==> config.mk <==
export PLATFORM = asap7
export DESIGN_NAME = uart_rx_fsm
export DESIGN_NICKNAME = d
export VERILOG_FILES = /design/src/rtl/uart_rx_fsm.sv
export SDC_FILE = /design/constraint.sdc
export NUM_CORES = 1
export LEC_CHECK = 0
export ABC_AREA = 1
export CAP_MARGIN = 20
export CORE_ASPECT_RATIO = 0.75
export CORE_MARGIN = 1
export CORE_UTILIZATION = 35
export CORNER = TC
export CTS_CLUSTER_DIAMETER = 10
export DETAILED_ROUTE_END_ITERATION = 8
export DONT_BUFFER_PORTS = 1
export PLACE_DENSITY = 0.62
export SYNTH_ARGS = -nofsm -noshare
export SYNTH_HDL_FRONTEND = slang
export SYNTH_SLANG_ARGS = --single-unit
==> constraint.sdc <==
# times in ps, capacitances in fF
create_clock -name CLK -period 375 [get_ports CLK]
set_input_delay 75 -clock CLK [delete_from_list [all_inputs] [get_ports CLK]]
set_output_delay 75 -clock CLK [all_outputs]
set_load 3 [all_outputs]
==> src/rtl/uart_rx_fsm.sv <==
// UART receive frame sequencer: tracks oversample edge and bit position, drives checker enables.
// Optional parity bit support is built when UART_RX_PARITY_SUPPORT_EN is defined.
module uart_rx_fsm #(
    parameter int DATA_WIDTH     = 8,
    parameter int PRESCALE_WIDTH = 6
) (
    input  logic                      CLK,
    input  logic                      RST,
    input  logic                      RX_IN,
    input  logic                      PAR_EN,
    input  logic [PRESCALE_WIDTH-1:0] Prescale,
    input  logic                      start_glitch,
    input  logic                      parity_error,
    input  logic                      stop_error,
    output logic                      data_samp_en,
    output logic                      deser_en,
    output logic                      strt_chk_en,
    output logic                      par_chk_en,
    output logic                      stop_check_enable,
    output logic [PRESCALE_WIDTH-1:0] edge_cnt,
    output logic [3:0]                bit_cnt,
    output logic                      data_valid,
    output logic                      frame_error
);

    typedef enum logic [2:0] {
        IDLE,
        START,
        DATA,
`ifdef UART_RX_PARITY_SUPPORT_EN
        PARITY,
`endif
        STOP
    } state_t;

    state_t                    r_state, w_next;
    logic [PRESCALE_WIDTH-1:0] r_edge, r_prescale;
    logic [3:0]                r_bit;
    logic                      r_err, r_data_valid, r_frame_error;
    logic [PRESCALE_WIDTH-1:0] w_s, w_l;
    logic                      w_last, w_past_s;

`ifdef UART_RX_PARITY_SUPPORT_EN
    logic                      r_par_en;
`else
    logic                      w_unused_par;
    assign w_unused_par = PAR_EN ^ parity_error;
`endif

    // S is the first edge at which the sampler's majority vote has settled.
    assign w_s      = (r_prescale >> 1) + PRESCALE_WIDTH'(2);
    assign w_l      = r_prescale - PRESCALE_WIDTH'(1);
    assign w_last   = (r_edge == w_l);
    assign w_past_s = (r_edge >= w_s);

    always_ff @(posedge CLK or negedge RST) begin
        if (!RST) r_state <= IDLE;
        else      r_state <= w_next;
    end

    always_comb begin
        w_next            = r_state;
        data_samp_en      = 1'b0;
        deser_en          = 1'b0;
        strt_chk_en       = 1'b0;
        par_chk_en        = 1'b0;
        stop_check_enable = 1'b0;
        case (r_state)
            IDLE: begin
                if (!RX_IN) w_next = START;
            end
            START: begin
                data_samp_en = 1'b1;
                strt_chk_en  = w_past_s;
                if (w_last) w_next = start_glitch ? IDLE : DATA;
            end
            DATA: begin
                data_samp_en = 1'b1;
                deser_en     = (r_edge == w_s);
                if (w_last && r_bit == 4'(DATA_WIDTH)) begin
`ifdef UART_RX_PARITY_SUPPORT_EN
                    w_next = r_par_en ? PARITY : STOP;
`else
                    w_next = STOP;
`endif
                end
            end
`ifdef UART_RX_PARITY_SUPPORT_EN
            PARITY: begin
                data_samp_en = 1'b1;
                par_chk_en   = w_past_s;
                if (w_last) w_next = STOP;
            end
`endif
            STOP: begin
                data_samp_en      = 1'b1;
                stop_check_enable = w_past_s;
                if (w_last) w_next = IDLE;
            end
            default: w_next = IDLE;
        endcase
    end

    always_ff @(posedge CLK or negedge RST) begin
        if (!RST) begin
            r_edge        <= '0;
            r_bit         <= '0;
            r_prescale    <= '0;
            r_err         <= 1'b0;
            r_data_valid  <= 1'b0;
            r_frame_error <= 1'b0;
`ifdef UART_RX_PARITY_SUPPORT_EN
            r_par_en      <= 1'b0;
`endif
        end else begin
            r_data_valid  <= 1'b0;
            r_frame_error <= 1'b0;
            if (r_state == IDLE) begin
                r_edge <= '0;
                r_bit  <= '0;
                if (!RX_IN) begin
                    r_prescale <= Prescale;
`ifdef UART_RX_PARITY_SUPPORT_EN
                    r_par_en   <= PAR_EN;
`endif
                end
            end else if (w_last) begin
                r_edge <= '0;
                r_bit  <= (w_next == IDLE) ? 4'd0 : r_bit + 4'd1;
`ifdef UART_RX_PARITY_SUPPORT_EN
                if (r_state == PARITY) r_err <= r_err | parity_error;
`endif
                // Result pulses land in the first IDLE cycle after the stop bit.
                if (r_state == STOP) begin
                    r_data_valid  <= !stop_error && !r_err;
                    r_frame_error <= stop_error || r_err;
                end
            end else begin
                r_edge <= r_edge + PRESCALE_WIDTH'(1);
            end
            if (w_next == IDLE) r_err <= 1'b0;
        end
    end

    assign edge_cnt    = r_edge;
    assign bit_cnt     = r_bit;
    assign data_valid  = r_data_valid;
    assign frame_error = r_frame_error;

endmodule

==> results of run 1 <==
[flip-flops by register name (all words and copies together), names as in the netlist]
register and count:
bit_cnt 4, data_valid 1, edge_cnt 6, frame_error 1, r_prescale 6, r_state 2
[metal layers]
metal  track usage (%)  wire (µm)
M2                14.4        228
M3                8.05        177
M4                2.16         43
M5                1.33         13
M6                   0          0
M7                   0          0
[logic make-up after synthesis]
| group | Yosys count | synth area share [%] |
|---|---|---|
| buffers and inverters | 40 | 8.88 |
| and+or+nand+nor | 92 | 35.9 |
| xor gates and xnor gates | 15 | 9.57 |
| other | 2 | 0.342 |
| DFF | 20 | 29.6 |
| AOI/OAI and AO/OA | 37 | 15.7 |
[Yosys cell counts (all sizes together)]
cell type / instances / area (µm²)
INV: 33 / 1.56
XNOR2: 2 / 0.321
OR3: 4 / 0.350
OAI21: 14 / 1.63
XOR2: 13 / 2.13
AO21: 10 / 0.875
DFFASRHQN: 20 / 7.58
AND5: 1 / 0.117
AND3: 14 / 1.22
OA21: 4 / 0.408
AOI21: 8 / 0.933
TIELO: 1 / 0.0437
AOI211: 1 / 0.175
OR2: 2 / 0.175
NOR3: 4 / 0.642
AND2: 9 / 0.846
TIEHI: 1 / 0.0437
NOR2: 25 / 2.42
BUF: 7 / 0.714
NAND2: 33 / 3.41
[power groups by stage]
| stage | registers, W | clock network (W) | logic, W |
|---|---|---|---|
| global route | 0.0000428 | 0.0000400 | 0.00000381 |
| global placement | 0.0000444 | 0 | 0.00000204 |
| CTS | 0.0000428 | 0.0000388 | 0.00000346 |
| finish | 0.0000428 | 0.0000380 | 0.00000346 |
| floorplan | 0.0000444 | 0 | 0.00000216 |
| detailed placement | 0.0000444 | 0 | 0.00000205 |
[path summary, 6_finish.rpt]
kind,from,end,slack (ps),depth (start not counted)
min,stop_error,frame_error$_DFF_PN0_,16,1
min in group asynchronous,RST,frame_error$_DFF_PN0_,30,1
max,r_prescale[2]$_DFFE_PN0P_,strt_chk_en,-15,8
max reg2reg,r_prescale[1]$_DFFE_PN0P_,edge_cnt[1]$_DFF_PN0_,34,7
min reg2reg,bit_cnt[2]$_DFFE_PN0P_,r_state[0]$_DFF_PN0_,86,3
max in group asynchronous,RST,r_prescale[4]$_DFFE_PN0P_,319,1
[area by class of cell]
cell class              instances  area (µm²)  share of cell area (%)
clock buffers                   4       0.394                    1.37
multi-input cells             144        15.7                    54.8
flip-flops and latches         20        7.58                    26.4
well taps                      54        1.57                    5.49
repair buffers                 11       0.948                    3.30
tie cells                      21       0.919                    3.20
inverters                      33        1.56                    5.44
[what timing repair did]
item,CTS,global route
gates resized for setup,0,1
setup buffers,3,0
pin swaps,3,1
hold buffers,1,0
setup endpoints to repair,3,3
endpoints found under the hold margin,20,0
[cells in the final DEF, fill, tap and decap left out, types with 7 or more instances in the layout]
cell type and n:
INVx1_ASAP7_75t_R 28, NAND2x1_ASAP7_75t_R 24, NOR2x1_ASAP7_75t_R 21, DFFASRHQNx1_ASAP7_75t_R 20
TIEHIx1_ASAP7_75t_R 20, OAI21x1_ASAP7_75t_R 14, AND3x1_ASAP7_75t_R 14, XOR2x2_ASAP7_75t_R 10
AO21x1_ASAP7_75t_R 10, BUFx3_ASAP7_75t_R 10, NAND2x2_ASAP7_75t_R 9, AOI21x1_ASAP7_75t_R 8
AND2x2_ASAP7_75t_R 7
[worst max-delay path, delay by kind of cell (launching register included)]
kind | cells | cell delay, ps
AND/OR/NAND/NOR | 4 | 94
buffers and inverters | 1 | 33
AO/OA/AOI/OAI | 3 | 69
flip-flops | 1 | 69
[stage by stage]
stage                     std cells  setup slack, ps  area (µm²)  utilization (%)
after global placement          279             36.1        27.9             38.9
after global routing            287            -29.0        28.7             40.0
after floorplan                 225             30.5        26.4                -
after detailed placement        279             34.5        27.9             38.9
final                           287            -15.1        28.7             40.0
after CTS                       287            -18.8        28.6             40.0
==> results.toml, run 1 <==
[route]
detailroute.via_count = 1685
drc = 0
drt-wirelength-per-cell_um = 1.61
viasPerCell = 5.87
totalWireLength_um = 462
first_iter_violations = 19
drt.antenna.violating_nets = 0
drt_pass1_iterations = 4

[layout]
filler_cells_inserted = 378
post_route_cells_drive_above_1_share_pct = 25.8
final_nets = 247
synthToLayoutAreaGrowth_pct = 12.1
insertedDiodeCount = 0

[power]
power.density_cell_area_mw_per_mm2 = 2940
power_frac_seq_pct = 50.8
net-switching-power_w = 0.0000241
leakagePower_nw = 27.2
fin_total_pwr_w = 0.0000843
power.clock.fraction_pct = 45.1
vdd.ir_drop.worst_v = 0.00111
switching_share_pct = 28.5
pwr-share-comb_pct = 4.1
intPower_w = 0.0000602

[worst_setup_path]
critical_path.startpoint_type = "register"
worst_setup_path_end_kind = "output port"
path_common_cell = "OR2x2_ASAP7_75t_R"
timing.critical_path.fanout_max = 6
cp_data_required_time_ps = 300
cp_cell_instances = "BUFx3, AND2x4, OR2x2, AO21x1, OR2x2, NOR2x1, OAI21x1, AOI21x1"
critical-path-max-stage-delay_ps = 69
setup.worst_path.class = "reg2out"
critical_path_arrival_ps = 315
cpMaxStageDelayCell = "DFFASRHQNx1_ASAP7_75t_R"

[timing]
slew_headroom_pct = 72.2
hold_slack_ps = 16.3
final_max_slew_viol_count = 0
rsz0062_at_grt = "yes"
hold_viol = 0
finalSetupTns_ps = -39.3
worst_slack_ps = -15.1
fmaxAchievable_ghz = 2.56
timing.final.setup_violations = 3
worst_skew_ps = 5.40
post-route-min-period_ps = 390
period_share_pct = 104
worst_pin_slew_ps = 88.9

[placement]
numPortBuffers = 0
gp_congestion = 0.502
dp_hpwl_um = 382

[global_route]
grt.total_usage_pct = 5.25
grt_pass1_vias = 1481
grt_max_degree = 21
grt.overflow.total = 0
grt_pass1_wl_um = 723

[floorplanning]
start_util_pct = 35.7
horizontal_die_dimension_um = 11.9
placementRows = 27
die-height_um = 9.41
die_area_um2 = 112
design.core.area_um2 = 71.6
top_level_pins = 30

[yosys]
synth_area_per_cell_um2 = 0.124
synthesis.instances = 206
flip_flop_and_latch_count_after_synthesis = 20
synthesis.yosys.warnings = 1
synth_unique_cells = 30
sequential_share_of_the_synthesized_area_pct = 29.6
synthesis.area_um2 = 25.6

[run_status]
failing_checks = "setup timing"
outcome = "finished, violations left"

[clock_network]
tritoncts = "done"
clock_latency_ps = 49
clkSinkCount = 20
clock-root-buffer = "BUFx2_ASAP7_75t_R"
cts_inserted_buffers = 3
cts.path.max_buffers = 2
clkSlewWorstSetupHoldPaths_ps = 39
clock_tree.htree_level_count = 1

[min_path]
hold_class = "in2reg"

[job]
cap_violations = 0
Note: power is estimated with default switching activity, not from simulation.
==> run 2, diff against run 1 <==
- CTS_BUF_LIST: not set -> BUFx8_ASAP7_75t_R
- SLEW_MARGIN: not set -> 25
==> results.toml, run 2 (same netlist as run 1, synthesis figures left out) <==
[run_status]
outcome = "finished, violations left"
failing_checks = "setup timing"

[clock_network]
cts.hold.buffers_added = 0
cts_inserted_buffers = 3
clkSinkCount = 20
cts.path.max_buffers = 2
clock_tree.htree_level_count = 1
clock_latency_ps = 46
tritoncts = "done"
clock-root-buffer = "BUFx8_ASAP7_75t_R"
clkSlewWorstSetupHoldPaths_ps = 17

[floorplanning]
top_level_pins = 30
horizontal_die_dimension_um = 11.9
start_util_pct = 35.7
placementRows = 27
die-height_um = 9.41
design.core.area_um2 = 71.6
die_area_um2 = 112

[layout]
final-instance-count-excl-fill = 286
final_cell_mix = "INVx1_ASAP7_75t_R, NAND2x1_ASAP7_75t_R, NOR2x1_ASAP7_75t_R"
filler_cells_inserted = 372
post_route_cells_drive_above_1_share_pct = 25.4
synthToLayoutAreaGrowth_pct = 13.0
final_nets = 246
multi_input_area_um2 = 15.7
seqCellArea_um2 = 7.58
post-route-util_pct = 40.4
layout.cells.most_common = "INVx1_ASAP7_75t_R"
insertedDiodeCount = 0

[power]
leakagePower_nw = 27.7
power.density_cell_area_mw_per_mm2 = 3550
vdd.ir_drop.worst_v = 0.00127

[global_route]
grt.overflow.total = 0
grt_pass1_vias = 1470
grt_max_degree = 21
grt.total_usage_pct = 5.17
grt_pass1_wl_um = 714

[placement]
dp_hpwl_um = 382
gp_congestion = 0.502
detailedPlace.worstSlack_ps = 34.5
placed_cells_incl_taps = 279
numPortBuffers = 0

[worst_setup_path]
cpMaxStageDelayCell = "DFFASRHQNx1_ASAP7_75t_R"
worstReg2RegEnd = "edge_cnt[1]$_DFF_PN0_"
critical_path.endpoint = "strt_chk_en"
cp_cell_instances = "BUFx3, AND2x4, OR2x2, AO21x1, OR2x2, NOR2x1, OAI21x1, AOI21x1"
worst-path-stages = 8
cp.buffers_inverters = 1
critical_path.startpoint = "r_prescale[2]$_DFFE_PN0P_"
r2r_slack_ps = 37
critical-path-max-stage-delay_ps = 64
setup.worst_path.class = "reg2out"
timing.critical_path.fanout_max = 6
worst-r2r-cell-count = 7
critical_path.reg2reg.startpoint = "r_prescale[1]$_DFFE_PN0P_"
worst_setup_path_end_kind = "output port"
path_common_cell = "OR2x2_ASAP7_75t_R"
critical_path.startpoint_type = "register"
cpLargestDelayFamily = "simple AND/OR/NAND/NOR gates"
cp_data_required_time_ps = 300
critical_path_arrival_ps = 307

[route]
m4_wirelength_um = 44
drt-wirelength-per-cell_um = 1.59
first_iter_violations = 17
maxUsedRoutingLayer = "M5"
drc = 0
drt.antenna.violating_nets = 0
m3RoutedLength_um = 174
drt_pass1_iterations = 4
viasPerCell = 5.98
route.layer.m2.wl_um = 224
totalWireLength_um = 456
detailroute.via_count = 1711

[timing]
period_share_pct = 102
rsz0062_at_grt = "yes"
timing.final.setup_violations = 3
final_max_slew_viol_count = 0
slew_headroom_pct = 75.0
worst_slack_ps = -7.04
worst_skew_ps = 2.43
hold_slack_ps = 3.69
fmaxAchievable_ghz = 2.62
worst_pin_slew_ps = 80.0
hold_viol = 0
post-route-min-period_ps = 382

[job]
cap_violations = 0

[min_path]
hold_class = "in2async"
run 2: cell types whose count changed in the layout (fill, tap and decap cells not counted), sizes merged:
cell,delta
BUF,-1
run 2: report_power, final:
| part | switching (W) | total [W] | leakage, nW | internal (W) |
|---|---|---|---|---|
| Sequential | 0 | 0.0000433 | 3.43 | 0.0000433 |
| Combinational | 0.00000205 | 0.00000213 | 23.3 | 0.0000000588 |
| Clock | 0.0000211 | 0.0000573 | 0.955 | 0.0000361 |
run 2: what timing repair did:
action / 4_1_cts / 5_1_grt
pin swaps: 3 / 1
setup buffers: 3 / 0
gates resized for setup: 0 / 1
endpoints found under the setup margin: 3 / 3
run 2: metrics by stage:
step                total power (W)  TNS [ps]  instance area (µm²)
finish                     0.000103     -15.2                 28.9
CTS                        0.000104     -25.0                 28.9
global placement          0.0000465         0                 27.9
global route               0.000105     -48.1                 28.9
floorplan                 0.0000466         0                 26.4
detailed placement        0.0000465         0                 27.9
run 2: per-layer routing:
layer	GRT usage [%]	vias to the layer above
M2	14.4	950
M5	1.26	0
M6	0	0
M4	1.94	15
M7	0	-
M3	7.93	82
M1	-	664
run 2: how the worst min path moves through the flow:
| stage | cells after the start | slack, ps | to |
|---|---|---|---|
| 3_3_place_gp | 0 | 54 | bit_cnt[1]$_DFFE_PN0P_ |
| 2_1_floorplan | 0 | 54 | bit_cnt[0]$_DFFE_PN0P_ |
| 5_1_grt | 0 | 3 | r_state[0]$_DFF_PN0_ |
| 4_1_cts | 0 | 3 | r_prescale[4]$_DFFE_PN0P_ |
| 6_report | 0 | 4 | r_state[1]$_DFF_PN0_ |
| 3_5_place_dp | 0 | 54 | bit_cnt[1]$_DFFE_PN0P_ |
run 2: layout make-up:
class,instances,area share [%]
repair buffers,10,3.02
flip-flops and latches,20,26.2
clock buffers,4,2.42
inverters,33,5.39
well taps,54,5.44
tie cells,21,3.18
multi-input cells,144,54.3
==> run 3, diff against run 2 <==
- clock period: 375 -> 470 ps (I/O delays scaled with it)
==> results.toml, run 3 (same netlist as run 1, synthesis figures left out) <==
[run_status]
outcome = "finished clean"

[worst_setup_path]
timing.critical_path.fanout_max = 5
critical_path_arrival_ps = 338
cp_data_required_time_ps = 376
setup.worst_path.class = "reg2out"
worst_setup_path_end_kind = "output port"
critical_path.startpoint_type = "register"

[global_route]
grt.total_usage_pct = 5.15
grt_pass1_wl_um = 722
grt.overflow.total = 0
grt_max_degree = 21
grt_pass1_vias = 1497

[clock_network]
cts.path.max_buffers = 2
postCtsSetupRepairBufs = 0
cts_repair_resize_count = 0
clock_latency_ps = 46
clock_tree.htree_level_count = 1
cts.hold.buffers_added = 0
tritoncts = "done"
clkSlewWorstSetupHoldPaths_ps = 16
cts_inserted_buffers = 3
clock-root-buffer = "BUFx8_ASAP7_75t_R"
clkSinkCount = 20

[power]
power.density_cell_area_mw_per_mm2 = 2900
power_frac_seq_pct = 42.3
pwr-share-comb_pct = 2.1
leakagePower_nw = 25.9
power.clock.fraction_pct = 55.7
intPower_w = 0.0000634
switching_share_pct = 22.4
net-switching-power_w = 0.0000183
vdd.ir_drop.worst_v = 0.00136

[layout]
insertedDiodeCount = 0
layout.cells.most_common = "INVx1_ASAP7_75t_R"
filler_cells_inserted = 367
final-instance-count-excl-fill = 278
post_route_cells_drive_above_1_share_pct = 22.8
final_cell_mix = "INVx1_ASAP7_75t_R, NAND2x1_ASAP7_75t_R, NOR2x1_ASAP7_75t_R"
seqCellArea_um2 = 7.58
post-route-util_pct = 39.3
final_nets = 238
multi_input_area_um2 = 15.7
synthToLayoutAreaGrowth_pct = 10.0

[route]
m4_wirelength_um = 29
viasPerCell = 5.81
totalWireLength_um = 446
detailroute.via_count = 1615
m3RoutedLength_um = 180
first_iter_violations = 6
route.layer.m2.wl_um = 222
drt-wirelength-per-cell_um = 1.60
drt.antenna.violating_nets = 0
drt_pass1_iterations = 2
drc = 0

[timing]
worst_pin_slew_ps = 85.6
timing.final.setup_violations = 0
period_share_pct = 91.8
finalSetupTns_ps = 0
slew_headroom_pct = 73.3
worst_slack_ps = 38.5
post-route-min-period_ps = 432
rsz0062_at_grt = "no"
worst_skew_ps = 1.94
final_max_slew_viol_count = 0
fmaxAchievable_ghz = 2.32
hold_viol = 0
hold_slack_ps = 23.1

[floorplanning]
placementRows = 27
die_area_um2 = 112
die-height_um = 9.41
design.core.area_um2 = 71.6
start_util_pct = 35.7
top_level_pins = 30
horizontal_die_dimension_um = 11.9

[placement]
placed_cells_incl_taps = 274
numPortBuffers = 0
detailedPlace.worstSlack_ps = 87.1
gp_congestion = 0.502
dp_hpwl_um = 384

[min_path]
hold_class = "in2async"

[job]
cap_violations = 0
## run 3: cell types whose count changed in the layout (fill, tap and decap cells not counted)
| cell | previous run | this run |
|---|---|---|
| AND2x4_ASAP7_75t_R | 2 | 1 |
| BUFx3_ASAP7_75t_R | 10 | 2 |
| AND2x2_ASAP7_75t_R | 7 | 8 |
## run 3: stage by stage
stage	power [W]	cell area [µm²]
2_1_floorplan	0.0000372	26.4
3_3_place_gp	0.0000371	27.5
3_5_place_dp	0.0000371	27.5
4_1_cts	0.0000827	28.2
5_1_grt	0.0000836	28.2
6_report	0.0000818	28.2
## run 3: critical path, stage by stage (launching register included)
cell	delay [ps]
DFFASRHQNx1_ASAP7_75t_R	80
NOR2x1_ASAP7_75t_R	29
AND2x2_ASAP7_75t_R	33
XOR2x2_ASAP7_75t_R	31
AND2x2_ASAP7_75t_R	20
OR3x1_ASAP7_75t_R	33
NOR2x1_ASAP7_75t_R	19
OAI21x1_ASAP7_75t_R	19
AOI21x1_ASAP7_75t_R	25
## run 3: routing by layer
metal	share of wire [%]	vias up	global-route usage [%]
M1	-	648	-
M2	50	891	14.0
M3	40	65	8.47
M4	6.5	11	1.46
M5	2.9	0	1.33
M6	0	0	0
M7	0	-	0
## run 3: final timing paths
| check | from | cells after the start | end | slack (ps) |
|---|---|---|---|---|
| min in group CLK | stop_error | 1 | frame_error$_DFF_PN0_ | 47 |
| setup reg to reg | r_prescale[1]$_DFFE_PN0P_ | 7 | edge_cnt[4]$_DFF_PN0_ | 134 |
| setup / recovery | r_prescale[3]$_DFFE_PN0P_ | 8 | stop_check_enable | 38 |
| hold / removal | RST | 0 | bit_cnt[1]$_DFFE_PN0P_ | 23 |
| max in group asynchronous | RST | 0 | frame_error$_DFF_PN0_ | 433 |
| hold reg to reg | r_prescale[4]$_DFFE_PN0P_ | 2 | r_prescale[4]$_DFFE_PN0P_ | 86 |
## run 3: area by class of cell
cell class              instances  area share, %
clock buffers                   4           2.48
inverters                      33           5.54
multi-input cells             144           55.6
flip-flops and latches         20           26.9
well taps                      54           5.59
tie cells                      21           3.26
repair buffers                  2          0.621
## run 3: power groups by stage
stage                logic (W)  registers (W)  clock network (W)
finish              0.00000168      0.0000346          0.0000455
global route        0.00000182      0.0000345          0.0000473
CTS                 0.00000164      0.0000346          0.0000464
detailed placement  0.00000164      0.0000354                  0
global placement    0.00000163      0.0000354                  0
floorplan           0.00000173      0.0000355                  0
